==> config.mk <==
export PLATFORM = ihp-sg13g2
export DESIGN_NAME = pf_io_delay_ctrl
export DESIGN_NICKNAME = d
export VERILOG_FILES = /design/src/rtl/pf_io_delay_ctrl_pkg.sv /design/src/rtl/pf_io_delay_ctrl.sv
export SDC_FILE = /design/constraint.sdc
export NUM_CORES = 1
export LEC_CHECK = 0
export ABC_AREA = 1
export ABC_CLOCK_PERIOD_IN_PS = 1350
export BUFFER_PORTS_ARGS = -buffer_cell sg13g2_buf_2
export CORE_UTILIZATION = 57
export DETAILED_ROUTE_END_ITERATION = 8
export GPL_ROUTABILITY_DRIVEN = 1
export PLACE_DENSITY = 0.8
export SYNTH_ARGS = -nofsm -noshare
export SYNTH_HDL_FRONTEND = slang
export SYNTH_SLANG_ARGS = --single-unit
==> constraint.sdc <==
create_clock -name CLK -period 1.35 [get_ports CLK]
set_input_delay 0.0675 -clock CLK [delete_from_list [all_inputs] [get_ports CLK]]
set_output_delay 0.0675 -clock CLK [all_outputs]
set_load 0.02 [all_outputs]
==> src/rtl/pf_io_delay_ctrl_pkg.sv <==
// pf_io_delay_ctrl_pkg: shared types and defaults for the PF_IO
// dynamic delay-line sequencer.
package pf_io_delay_ctrl_pkg;

   typedef enum logic [2:0] {
      INIT_LOAD,
      INIT_SETTLE,
      IDLE,
      LOAD,
      LSETTLE,
      STEP,
      SETTLE,
      FINISH
   } dly_state_e;

   localparam logic DLY_INC = 1'b1;
   localparam logic DLY_DEC = 1'b0;

   localparam int DEF_LOAD_CYCLES   = 2;
   localparam int DEF_SETTLE_CYCLES = 3;

endpackage

==> src/rtl/pf_io_delay_ctrl.sv <==
// pf_io_delay_ctrl: reloads and steps a PF_IO dynamic delay line
// one tap at a time, tracking the current tap.
module pf_io_delay_ctrl
   import pf_io_delay_ctrl_pkg::*;
#(
   parameter int TAP_W         = 8,
   parameter int MAX_TAP       = 127,
   parameter int INIT_TAP      = 1,
   parameter int LOAD_CYCLES   = DEF_LOAD_CYCLES,
   parameter int SETTLE_CYCLES = DEF_SETTLE_CYCLES
) (
   input  logic             CLK,
   input  logic             RST,
   input  logic             CMD_VALID,
   output logic             CMD_READY,
   input  logic [TAP_W-1:0] CMD_TARGET,
   input  logic             CMD_RELOAD,
   output logic             DELAY_LINE_LOAD,
   output logic             DELAY_LINE_MOVE,
   output logic             DELAY_LINE_DIRECTION,
   input  logic             DELAY_LINE_OUT_OF_RANGE,
   output logic [TAP_W-1:0] CUR_TAP,
   output logic             DONE,
   output logic             ERR
);

   localparam int CNT_MAX =
      (LOAD_CYCLES > SETTLE_CYCLES) ? LOAD_CYCLES : SETTLE_CYCLES;
   localparam int CNT_W = $clog2(CNT_MAX + 1);

   localparam logic [CNT_W-1:0] CNT_LOAD   = CNT_W'(LOAD_CYCLES);
   localparam logic [CNT_W-1:0] CNT_SETTLE = CNT_W'(SETTLE_CYCLES);
   localparam logic [CNT_W-1:0] CNT_ONE    = CNT_W'(1);

   localparam logic [TAP_W-1:0] MAX_T   = TAP_W'(MAX_TAP);
   localparam logic [TAP_W-1:0] INIT_T  = TAP_W'(INIT_TAP);
   localparam logic [TAP_W-1:0] TAP_ONE = TAP_W'(1);

   dly_state_e       state;
   logic [CNT_W-1:0] cnt;
   logic [TAP_W-1:0] tgt;
   logic             moved;

   logic go_up;
   logic at_top;
   logic at_bot;
   logic blocked;
   logic accept;

   assign go_up   = tgt > CUR_TAP;
   assign at_top  = CUR_TAP >= MAX_T;
   assign at_bot  = CUR_TAP == '0;
   assign blocked = go_up ? at_top : at_bot;
   assign accept  = CMD_VALID && CMD_READY;

   // One counter times both the LOAD width and every settle gap.
   always_ff @(posedge CLK) begin
      if (RST) begin
         state                <= INIT_LOAD;
         cnt                  <= CNT_LOAD;
         tgt                  <= '0;
         moved                <= 1'b0;
         CMD_READY            <= 1'b0;
         DELAY_LINE_LOAD      <= 1'b0;
         DELAY_LINE_MOVE      <= 1'b0;
         DELAY_LINE_DIRECTION <= DLY_DEC;
         CUR_TAP              <= INIT_T;
         DONE                 <= 1'b0;
         ERR                  <= 1'b0;
      end else begin
         unique case (state)
            INIT_LOAD: begin
               DELAY_LINE_LOAD <= 1'b1;
               if (cnt == CNT_ONE) begin
                  state <= INIT_SETTLE;
                  cnt   <= CNT_SETTLE;
               end else begin
                  cnt <= cnt - CNT_ONE;
               end
            end

            INIT_SETTLE: begin
               DELAY_LINE_LOAD <= 1'b0;
               if (cnt == CNT_ONE) begin
                  state <= IDLE;
               end else begin
                  cnt <= cnt - CNT_ONE;
               end
            end

            IDLE: begin
               CMD_READY <= 1'b1;
               if (accept) begin
                  CMD_READY <= 1'b0;
                  ERR       <= 1'b0;
                  tgt       <= CMD_TARGET;
                  moved     <= 1'b0;
                  // An illegal target skips the reload entirely.
                  if (CMD_RELOAD && CMD_TARGET <= MAX_T) begin
                     state <= LOAD;
                     cnt   <= CNT_LOAD;
                  end else begin
                     state <= STEP;
                  end
               end
            end

            LOAD: begin
               DELAY_LINE_LOAD <= 1'b1;
               CUR_TAP         <= INIT_T;
               if (cnt == CNT_ONE) begin
                  state <= LSETTLE;
                  cnt   <= CNT_SETTLE;
               end else begin
                  cnt <= cnt - CNT_ONE;
               end
            end

            LSETTLE: begin
               DELAY_LINE_LOAD <= 1'b0;
               if (cnt == CNT_ONE) begin
                  state <= STEP;
               end else begin
                  cnt <= cnt - CNT_ONE;
               end
            end

            STEP: begin
               if (moved && DELAY_LINE_OUT_OF_RANGE) begin
                  // Undo the last move; the line refused it.
                  CUR_TAP <= (DELAY_LINE_DIRECTION == DLY_INC)
                           ? CUR_TAP - TAP_ONE
                           : CUR_TAP + TAP_ONE;
                  ERR   <= 1'b1;
                  DONE  <= 1'b1;
                  state <= FINISH;
               end else if (tgt > MAX_T) begin
                  ERR   <= 1'b1;
                  DONE  <= 1'b1;
                  state <= FINISH;
               end else if (tgt == CUR_TAP) begin
                  DONE  <= 1'b1;
                  state <= FINISH;
               end else if (blocked) begin
                  ERR   <= 1'b1;
                  DONE  <= 1'b1;
                  state <= FINISH;
               end else begin
                  DELAY_LINE_MOVE      <= 1'b1;
                  DELAY_LINE_DIRECTION <= go_up ? DLY_INC : DLY_DEC;
                  moved                <= 1'b1;
                  cnt                  <= CNT_SETTLE;
                  state                <= SETTLE;
               end
            end

            SETTLE: begin
               if (DELAY_LINE_MOVE) begin
                  DELAY_LINE_MOVE <= 1'b0;
                  CUR_TAP <= (DELAY_LINE_DIRECTION == DLY_INC)
                           ? CUR_TAP + TAP_ONE
                           : CUR_TAP - TAP_ONE;
               end
               if (cnt == CNT_ONE) begin
                  state <= STEP;
               end else begin
                  cnt <= cnt - CNT_ONE;
               end
            end

            FINISH: begin
               DONE      <= 1'b0;
               CMD_READY <= 1'b1;
               state     <= IDLE;
            end

            default: begin
               state <= INIT_LOAD;
               cnt   <= CNT_LOAD;
            end
         endcase
      end
   end

endmodule

[Word-level counts from Yosys, hierarchy flattened]
Cells that the tools add are included.
Storage, ports and cells
  output and inout port bits: 14
  flip-flop bits (word level): 28
  bits of input ports: 13
Cells by class
  multiplexer cells: 46
  reductions and logical operators: 25
  eq/ne operators: 25
  magnitude comparators: 4
  bitwise gates (word level): 4
  add/subtract/negate cells: 3
Operators with widths (number)
  $mux 8: 4
  $ne 2x2->1 const B: 12
  $pmux 8 s3: 1
  $pmux 3 s7: 1
  $mux 1: 19
  $mux 3: 6
  $mux 2: 8
  $reduce_and 5->1: 3
  $eq 3x3->1 const B: 4
  $pmux 1 s2: 6
  $reduce_bool 2->1: 5
  $add 8x1->8 const B: 1
  $eq 8x8->1: 1
  $ge 8x7->1 const B: 1
  $gt 8x7->1 const B: 1
  $gt 8x8->1: 1
  $le 8x7->1 const B: 1
  $logic_not 8->1: 1
  $ne 4x4->1 const B: 2
  $pmux 2 s4: 1
  $reduce_and 8->1: 1
  $sub 8x1->8 const B: 1
  $eq 3x2->1 const B: 2
  $reduce_and 6->1: 1
  15 further kinds: 23

[Depth between registers and ports, before layout]
Gate-level depths: netlist of run 1.
  word-level depth: 7
  mapped depth: 11

[Least setup slack after synthesis of run 1]
OpenSTA, ideal clock, no wires.
  path kind: register to register
  start point: register state[0]
  end point: register CUR_TAP[6]
  buffers on the path: 1
  arrival time: 0.995 ns
  path slack: 0.230 ns
  clock period less this slack: 1.120 ns
  data required time: 1.226 ns
  library setup time: 0.124 ns
  stages on the path, launching flop included: 9
  path through: dfrbpq_1 nand2_2 nor2_2 nand2_1 o21ai_1 buf_2 nand3_1 a21o_1 a21oi_2
Between the ends
  word-level cells in the longest chain between the ends: 3
RTL lines
  start: declaration: line pf_io_delay_ctrl.sv:39  | dly_state_e state;
  start signal: assignment: line pf_io_delay_ctrl.sv:59  | state <= INIT_LOAD;
  start signal: assignment: line pf_io_delay_ctrl.sv:75  | state <= INIT_SETTLE;
  start signal: assignment: line pf_io_delay_ctrl.sv:85  | state <= IDLE;
  $eq 3x3->1 / $eq 3x2->1 (equally long branches): line pf_io_delay_ctrl.sv:71  | unique case (state)
  $ne 2x2->1 (no source line) / $reduce_bool 3->1 (equally long branches)
  $reduce_and 3->1 (no source line)
  end signal: assignment: line pf_io_delay_ctrl.sv:131  | CUR_TAP <= (DELAY_LINE_DIRECTION == DLY_INC)
  end signal: assignment: line pf_io_delay_ctrl.sv:160  | CUR_TAP <= (DELAY_LINE_DIRECTION == DLY_INC)
  end: declaration: line pf_io_delay_ctrl.sv:22  | output logic [TAP_W-1:0] CUR_TAP,
Parallel ways exist; a longest one is shown, timed or not.
A chain may end at the register's enable or synchronous reset.

[Worst setup path after layout of run 1]
  start point: register state[2]
  end point: register CUR_TAP[3]
Same word-level chain as after synthesis.

==> results of run 1 <==
==> cell families (layout without fill, tap and decap cells) <==
kind of cell / count (synthesis) / in the layout / share of synthesized area
AO/OA/AOI/OAI: 71 / 71 / 0.210
XOR/XNOR: 4 / 4 / 0.0183
buffers and inverters: 39 / 80 / 0.0745
flip-flops: 28 / 28 / 0.434
other: 1 / 28 / 0.00229
AND/OR/NAND/NOR: 101 / 101 / 0.261
==> placed cells by master (no fill, tap or decap), drive strengths merged <==
| cell type | instances |
|---|---|
| buf | 45 |
| nand2 | 43 |
| a21oi | 35 |
| inv | 34 |
| o21ai | 30 |
| tiehi | 28 |
| dfrbpq | 28 |
| nor2 | 27 |
| nand3 | 13 |
| nor2b | 6 |
| nor3 | 6 |
| xnor2 | 4 |
| a22oi | 4 |
| nand2b | 4 |
| a21o | 2 |
| and2 | 1 |
| nor4 | 1 |
| dlygate4sd3 | 1 |
==> metrics by stage <==
step           cell area, um^2  instances  TNS [ps]  power (mW)
2_1_floorplan             3360        271         0        1.20
3_3_place_gp              3640        304         0        1.23
3_5_place_dp              3640        304         0        1.23
4_1_cts                   3730        310         0        1.53
5_1_grt                   3760        312     -6.49        1.57
6_report                  3760        312         0        1.53
==> power groups by stage <==
stage / registers [mW] / clock network, mW / logic, mW
2_1_floorplan: 1.15 / 0 / 0.0472
3_3_place_gp: 1.15 / 0 / 0.0743
3_5_place_dp: 1.15 / 0 / 0.0750
4_1_cts: 1.14 / 0.319 / 0.0775
5_1_grt: 1.14 / 0.344 / 0.0897
6_report: 1.14 / 0.310 / 0.0799
==> layer usage <==
layer   up-vias  track usage  share of wire
Metal5        -            0              0
Metal4        0            0          0.013
Metal3       25        0.114           0.46
Metal2      735        0.168           0.52
Metal1      929            -              -
==> cells in the mapped netlist, types with 2 or more instances <==
master,count,area share
nor2_2,5,0.017
buf_2,2,0.0057
o21ai_1,30,0.086
nor2b_1,6,0.017
a22oi_1,4,0.014
xnor2_1,4,0.018
inv_2,3,0.0069
nor3_1,5,0.014
a21o_1,2,0.0080
nand2_1,40,0.092
nand2_2,3,0.010
inv_1,30,0.052
nand3_1,13,0.037
nor2_1,22,0.050
a21oi_1,34,0.097
dfrbpq_1,28,0.43
buf_1,3,0.0069
nand2b_1,4,0.011
==> path summary, 6_finish.rpt <==
check | from | to | slack (ps) | depth (start not counted)
setup reg to reg | state[2] | CUR_TAP[3] | 90 | 9
setup / recovery | state[2] | CUR_TAP[3] | 90 | 9
hold reg to reg | tgt[4] | tgt[4] | 300 | 2
hold / removal | CMD_TARGET[6] | tgt[6] | 70 | 3
==> final cells by class <==
type / instances / area (um^2) / share of cell area
Tie cell: 28 / 203 / 0.0541
Multi-Input combinational cell: 176 / 1560 / 0.414
Sequential cell: 28 / 1380 / 0.366
Inverter: 34 / 196 / 0.0521
Clock buffer: 5 / 72.6 / 0.0193
Timing Repair Buffer: 41 / 356 / 0.0946
==> critical path, delay by kind of cell (launching register included) <==
family          cells  cell delay [ps]
buf+inv             2              220
compound gates      3              220
simple gates        4              450
flops               1              250
==> what timing repair did <==
action	CTS	global route
endpoints found under the setup margin	0	8
gates resized for setup	0	5
setup buffers	0	2
hold endpoints to repair	1	0
hold buffers	1	0
==> flip-flops by register name, indices dropped and copies added, names as in the netlist <==
name                  cells
DELAY_LINE_DIRECTION      1
moved                     1
DONE                      1
DELAY_LINE_MOVE           1
CMD_READY                 1
ERR                       1
state                     3
DELAY_LINE_LOAD           1
CUR_TAP                   8
tgt                       8
cnt                       2
==> impl_metrics.toml, run 1 <==
[status]
status = "complete, no violations"

[clocking]
cts_max_level = 2
cts_root_buffer = "buf_4"
cts_tree = "built"
clk_latency_ps = 200
path_clk_slew_ps = 50
clk_path_buf_depth = 2
cts_inserted_buffers = 5
clkSinkCount = 28

[sta]
skew_ps = 2.32
fin_crit_sh = 0.933
finalSetupViolCount = 0
fin_crit_ps = 1260
relSlewSlack = 0.902
slew_violations = 0
fin_ws_ps = 90.6
tightest_slew_ps = 247
max_freq_mhz = 794
holdWs_ps = 72.9
drv_fanout = 0
finalHoldViolations = 0

[logic_synthesis]
synth_area_per_cell_um2 = 13.0
yosysUniqueCellTypes = 24
yosysWarnings = 1
synth.cell_area_um2 = 3160
ys_ff_latch = 28
synth_top_flop_cell = "dfrbpq_1"
ys_seq_area_frac = 0.434
syn_inst = 244

[die]
dieArea_um2 = 12000
placementRows = 19
die_x_um = 110
core_um2 = 5310
ioPinCount = 27
die_y_um = 110
n_tap_cell = 0
initial_core_util = 0.596

[grt]
grt_pass1_vias = 1707
grt_overflow_total = 0
antenna_found_initial = 0
grt_pass1_wl_mm = 9.53
track_usage = 0.0688
grt_max_degree = 9

[power]
p_sw_frac = 0.152
power_frac_comb = 0.052
intPower_mw = 1.29
p_per_area_nw_per_um2 = 406
clockPowerShare = 0.203
p_leak_nw = 111
p_seq_frac = 0.745
p_sw_mw = 0.232
peakVddDrop_uv = 7190

[critical_path]
crit_chain = "nand2_2, nor2_2, inv_2, nand2_1, a21oi_1, nor2_2, buf_2, o21ai_1, a21oi_1"
cp.arrival_ps = 1330
max_stage_delay_ps = 250
path_class = "register to register"
critPathLaunchType = "register"
worst_ep_required_time_ps = 1420
slowest_stage = "dfrbpq_1"
endpoint_kind = "register"
crit_fanout = 8

[finish]
syn2layout_area_growth_pct = 18.8
n_antenna_cell = 0
drive_gt1_frac = 0.160
fin_util = 0.708
layout.nets = 327
n_fill_cell = 286

[route]
metal2_length_mm = 3.02
dr_wl_metal4_um = 75
wirelength_mm = 5.76
drt_iter0_drc = 56
drc = 0
firstDrtPassIters = 4
ant_nets = 0
wl_per_cell_um = 18.5
route.metal3.wl_mm = 2.67
vias = 1689
vias_per_cell = 5.41

[placement]
dp_hpwl_mm = 4.67
place_ws_ps = 56.7
io_buffers = 26
gp_routability_congestion = 0.474

[flow_run]
maxCapViolCount = 0

[worst_hold_path]
worstHoldPathType = "primary input to register"
No activity file was read; power rests on OpenSTA's default activity.
==> run 2: changes to the inputs <==
Settings changed: ABC_CLOCK_PERIOD_IN_PS 1350 to 1050, CORE_UTILIZATION 57 to 52, PLACE_DENSITY 0.8 to 0.76.
Clock period 1.35 ns to 1.05 ns, I/O delays scaled along.
==> impl_metrics.toml, run 2 (synthesized netlist as in run 1, its figures left out) <==
[sta]
finalSetupViolCount = 14
fin_crit_ps = 1130
fin_crit_sh = 1.07
holdWs_ps = 13.3
rsz0062_at_grt = "true"
finalHoldViolations = 0
skew_ps = 2.12
drv_fanout = 0
setup_tns_ps = -641
slew_violations = 0
tightest_slew_ps = 179
relSlewSlack = 0.929
fin_ws_ps = -78.4
max_freq_mhz = 886

[critical_path]
worst_ep_required_time_ps = 1140
path_class = "register to register"
critPathLaunchType = "register"
endpoint_kind = "register"
cp.arrival_ps = 1210
crit_fanout = 6

[die]
dieArea_um2 = 12800
ioPinCount = 27
core_um2 = 5840
initial_core_util = 0.542
die_x_um = 113
placementRows = 20
n_tap_cell = 0
die_y_um = 113

[grt]
grt_pass1_wl_mm = 10.5
track_usage = 0.0740
grt_overflow_total = 0
grt_max_degree = 9
antenna_found_initial = 0
grt_pass1_vias = 1837

[route]
wirelength_mm = 6.98
vias_per_cell = 5.36
drt_iter0_drc = 157
firstDrtPassIters = 4
wl_per_cell_um = 18.7
drc = 0
vias = 1998
ant_nets = 0

[status]
violations = "setup timing"
status = "complete, but fails checks"

[finish]
n_fill_cell = 281
syn2layout_area_growth_pct = 41.2
layout.nets = 385
final_common_cell = "buf_1"
fin_util = 0.765
n_antenna_cell = 0
final_cell_mix = "buf_1, buf_2, o21ai_1, nand2_1, tiehi"
fin_area_um2 = 4470
largest_registers = "CUR_TAP (8), tgt (8), state (3)"
drive_gt1_frac = 0.287

[placement]
place_area_um2 = 3980
io_buffers = 26
gp_routability_congestion = 0.480
dp_hpwl_mm = 5.04
place_ws_ps = -28.5

[clocking]
cts_root_buffer = "buf_4"
clk_path_buf_depth = 2
cts_max_level = 2
ctsHoldBuffers = 0
path_clk_slew_ps = 50
clkSinkCount = 28
cts_inserted_buffers = 5
cts_tree = "built"
clk_latency_ps = 200

[power]
peakVddDrop_uv = 4870
p_per_area_nw_per_um2 = 450
p_leak_nw = 111

[worst_hold_path]
worstHoldPathType = "primary input to register"

[flow_run]
maxCapViolCount = 0
==> run 2: changes by cell type in the layout (fill, tap and decap cells not counted), moves of 8 or more <==
cell,before,now
nand2_1,38,29
dfrbpq_1,26,18
inv_1,30,22
nand2_2,5,14
dfrbpq_2,2,10
buf_1,13,58
buf_2,27,36
==> run 2: final cells by class <==
| class | count | area (um^2) | area share |
|---|---|---|---|
| Timing Repair Buffer | 99 | 887 | 0.199 |
| Sequential cell | 28 | 1390 | 0.311 |
| Tie cell | 28 | 203 | 0.0455 |
| Multi-Input combinational cell | 176 | 1670 | 0.373 |
| Inverter | 34 | 225 | 0.0504 |
| Clock buffer | 8 | 94.3 | 0.0211 |
==> run 2: worst paths after layout <==
path | cells past startpoint | startpoint | endpoint | slack [ps]
max | 12 | CUR_TAP[0] | moved | -80
min | 2 | RST | DONE | 10
max reg2reg | 12 | CUR_TAP[0] | moved | -80
min reg2reg | 2 | ERR | ERR | 310
==> run 2: critical path: stages, from the launching register on <==
cell and delay [ps]:
dfrbpq_2 220, buf_1 90, buf_8 80, inv_8 20, nor2_2 30, a21oi_2 80
nand2_2 60, nor2_2 70, nand2_2 60, nand3_1 60, buf_4 110, buf_1 70
a21oi_2 60
==> run 2: repair_timing <==
item,4_1_cts,5_1_grt
pin swaps,6,21
gates resized for setup,9,41
setup buffers,3,21
endpoints found under the hold margin,0,0
setup endpoints to repair,15,19
gates cloned,0,0
==> run 2: metrics by stage <==
stage | power [mW] | instances
floorplan | 1.54 | 271
global placement | 1.58 | 342
detailed placement | 1.59 | 342
CTS | 2.02 | 353
global route | 2.08 | 373
finish | 2.01 | 373
==> run 2: routing by layer <==
| metal | share of wire | routed length [um] | GRT usage | vias up |
|---|---|---|---|---|
| Metal5 | 0 | 0 | 0 | - |
| Metal3 | 0.42 | 2920 | 0.115 | 86 |
| Metal2 | 0.53 | 3690 | 0.190 | 862 |
| Metal1 | - | - | - | 1050 |
| Metal4 | 0.053 | 371 | 0 | 0 |
==> run 2: power breakdown <==
group / switching (mW) / internal, mW
combinational: 0.0715 / 0.0428
clock: 0.225 / 0.208
sequential: 0.0101 / 1.45
total: 0.307 / 1.70
==> run 3: changes to the inputs <==
Settings changed: ABC_CLOCK_PERIOD_IN_PS 1050 to 1090, CORE_UTILIZATION 52 to 57, PLACE_DENSITY 0.76 to 0.8.
Clock period 1.05 ns to 1.09 ns, I/O delays scaled along.
==> impl_metrics.toml, run 3 (synthesized netlist as in run 1, its figures left out) <==
[grt]
grt_pass1_wl_mm = 10.6
grt_pass1_vias = 1859
track_usage = 0.0768
grt_max_degree = 9
antenna_found_initial = 0
grt_overflow_total = 0

[critical_path]
rr_worst_depth = 9
critPathLaunchType = "register"
crit_fanout = 3
r2r_start = "CUR_TAP[3]"
r2r_slack_ps = -50
endpoint_kind = "register"
path_class = "register to register"
cp.arrival_ps = 1230
timing.rr.end = "CUR_TAP[7]"
worst_ep_required_time_ps = 1180

[finish]
largest_registers = "CUR_TAP (8), tgt (8), state (3)"
n_fill_cell = 242
drive_gt1_frac = 0.268
final_common_cell = "buf_1"
syn2layout_area_growth_pct = 35.8
n_antenna_cell = 0
final_cell_mix = "buf_1, o21ai_1, buf_2, a21oi_1, tiehi"
layout.nets = 367
fin_util = 0.810
fin_area_um2 = 4300

[sta]
setup_tns_ps = -167
rsz0062_at_grt = "true"
fin_crit_ps = 1140
relSlewSlack = 0.924
slew_violations = 0
finalSetupViolCount = 6
fin_crit_sh = 1.05
drv_fanout = 0
fin_ws_ps = -50.7
tightest_slew_ps = 190
holdWs_ps = 66.4
max_freq_mhz = 877
skew_ps = 4.08
finalHoldViolations = 0

[die]
dieArea_um2 = 12000
placementRows = 19
n_tap_cell = 0
die_y_um = 110
ioPinCount = 27
core_um2 = 5310
die_x_um = 110
initial_core_util = 0.596

[status]
violations = "setup timing"
status = "complete, but fails checks"

[clocking]
clkSinkCount = 28
clk_latency_ps = 200
clk_path_buf_depth = 2
cts_tree = "built"
cts_max_level = 2
cts_root_buffer = "buf_4"
cts_inserted_buffers = 5
path_clk_slew_ps = 50

[route]
ant_nets = 0
vias = 1873
drt_iter0_drc = 156
wl_per_cell_um = 18.9
vias_per_cell = 5.28
drc = 0
wirelength_mm = 6.70
firstDrtPassIters = 4

[power]
power_frac_comb = 0.060
p_sw_mw = 0.309
p_leak_nw = 88.2
p_per_area_nw_per_um2 = 454
clockPowerShare = 0.219
peakVddDrop_uv = 5800
intPower_mw = 1.64
p_sw_frac = 0.158
p_seq_frac = 0.722

[placement]
gp_routability_congestion = 0.508
dp_hpwl_mm = 4.80
place_ws_ps = -32.3
place_area_um2 = 3870
io_buffers = 26

[worst_hold_path]
worstHoldPathType = "primary input to register"
worstHoldStart = "CMD_TARGET[0]"
whs_path_depth = 3
hold_end = "tgt[0]"

[flow_run]
maxCapViolCount = 0
## run 3: cell count changes in the layout (fill, tap and decap cells not counted), sizes merged
cell         change
buf             -19
dlygate4sd3      +1
## run 3: worst max-delay path by stage
stage               start                    to  depth (start not counted)
6_report       CUR_TAP[3]            CUR_TAP[7]                          9
5_1_grt          state[0]            CUR_TAP[7]                         10
4_1_cts          state[0]  DELAY_LINE_DIRECTION                          7
3_5_place_dp     state[2]                cnt[1]                         10
3_3_place_gp     state[0]            CUR_TAP[7]                          8
2_1_floorplan    state[0]            CUR_TAP[6]                          8
## run 3: power by group through the flow
stage | registers [mW] | logic [mW] | clock network, mW
2_1_floorplan | 1.43 | 0.0585 | 0
3_3_place_gp | 1.43 | 0.0958 | 0
3_5_place_dp | 1.43 | 0.0974 | 0
4_1_cts | 1.40 | 0.106 | 0.434
5_1_grt | 1.41 | 0.131 | 0.463
6_report | 1.41 | 0.117 | 0.427
## run 3: what timing repair did
action | CTS | global route
setup endpoints to repair | 18 | 27
pin swaps | 6 | 25
resized for setup | 11 | 31
setup buffers | 8 | 12
hold buffers | 1 | 0
endpoints found under the hold margin | 1 | 0
## run 3: worst max-delay path, stage by stage (launching register included)
cell      delay (ps)
dfrbpq_1         200
inv_1             70
buf_1             90
nand3_1          140
nor3_2           120
inv_1             90
o21ai_1          120
nand2_1           70
o21ai_1           90
nor2_1            60
## run 3: stage by stage
step / std cells / power, mW
global route: 355 / 2.00
detailed placement: 328 / 1.52
global placement: 328 / 1.52
CTS: 345 / 1.94
finish: 355 / 1.95
floorplan: 271 / 1.49
## run 3: metal layers
layer   track usage  wire [um]  vias to the layer above
Metal5            0          0                        -
Metal4            0        194                        0
Metal3        0.114       2770                       46
Metal2        0.205       3740                      811
Metal1            -          -                     1016
## run 3: final cells by class
type | instances | area [um^2] | area share
Clock buffer | 8 | 94.3 | 0.0220
Sequential cell | 28 | 1390 | 0.322
Tie cell | 28 | 203 | 0.0473
Multi-Input combinational cell | 176 | 1670 | 0.388
Timing Repair Buffer | 81 | 738 | 0.172
Inverter | 34 | 209 | 0.0485
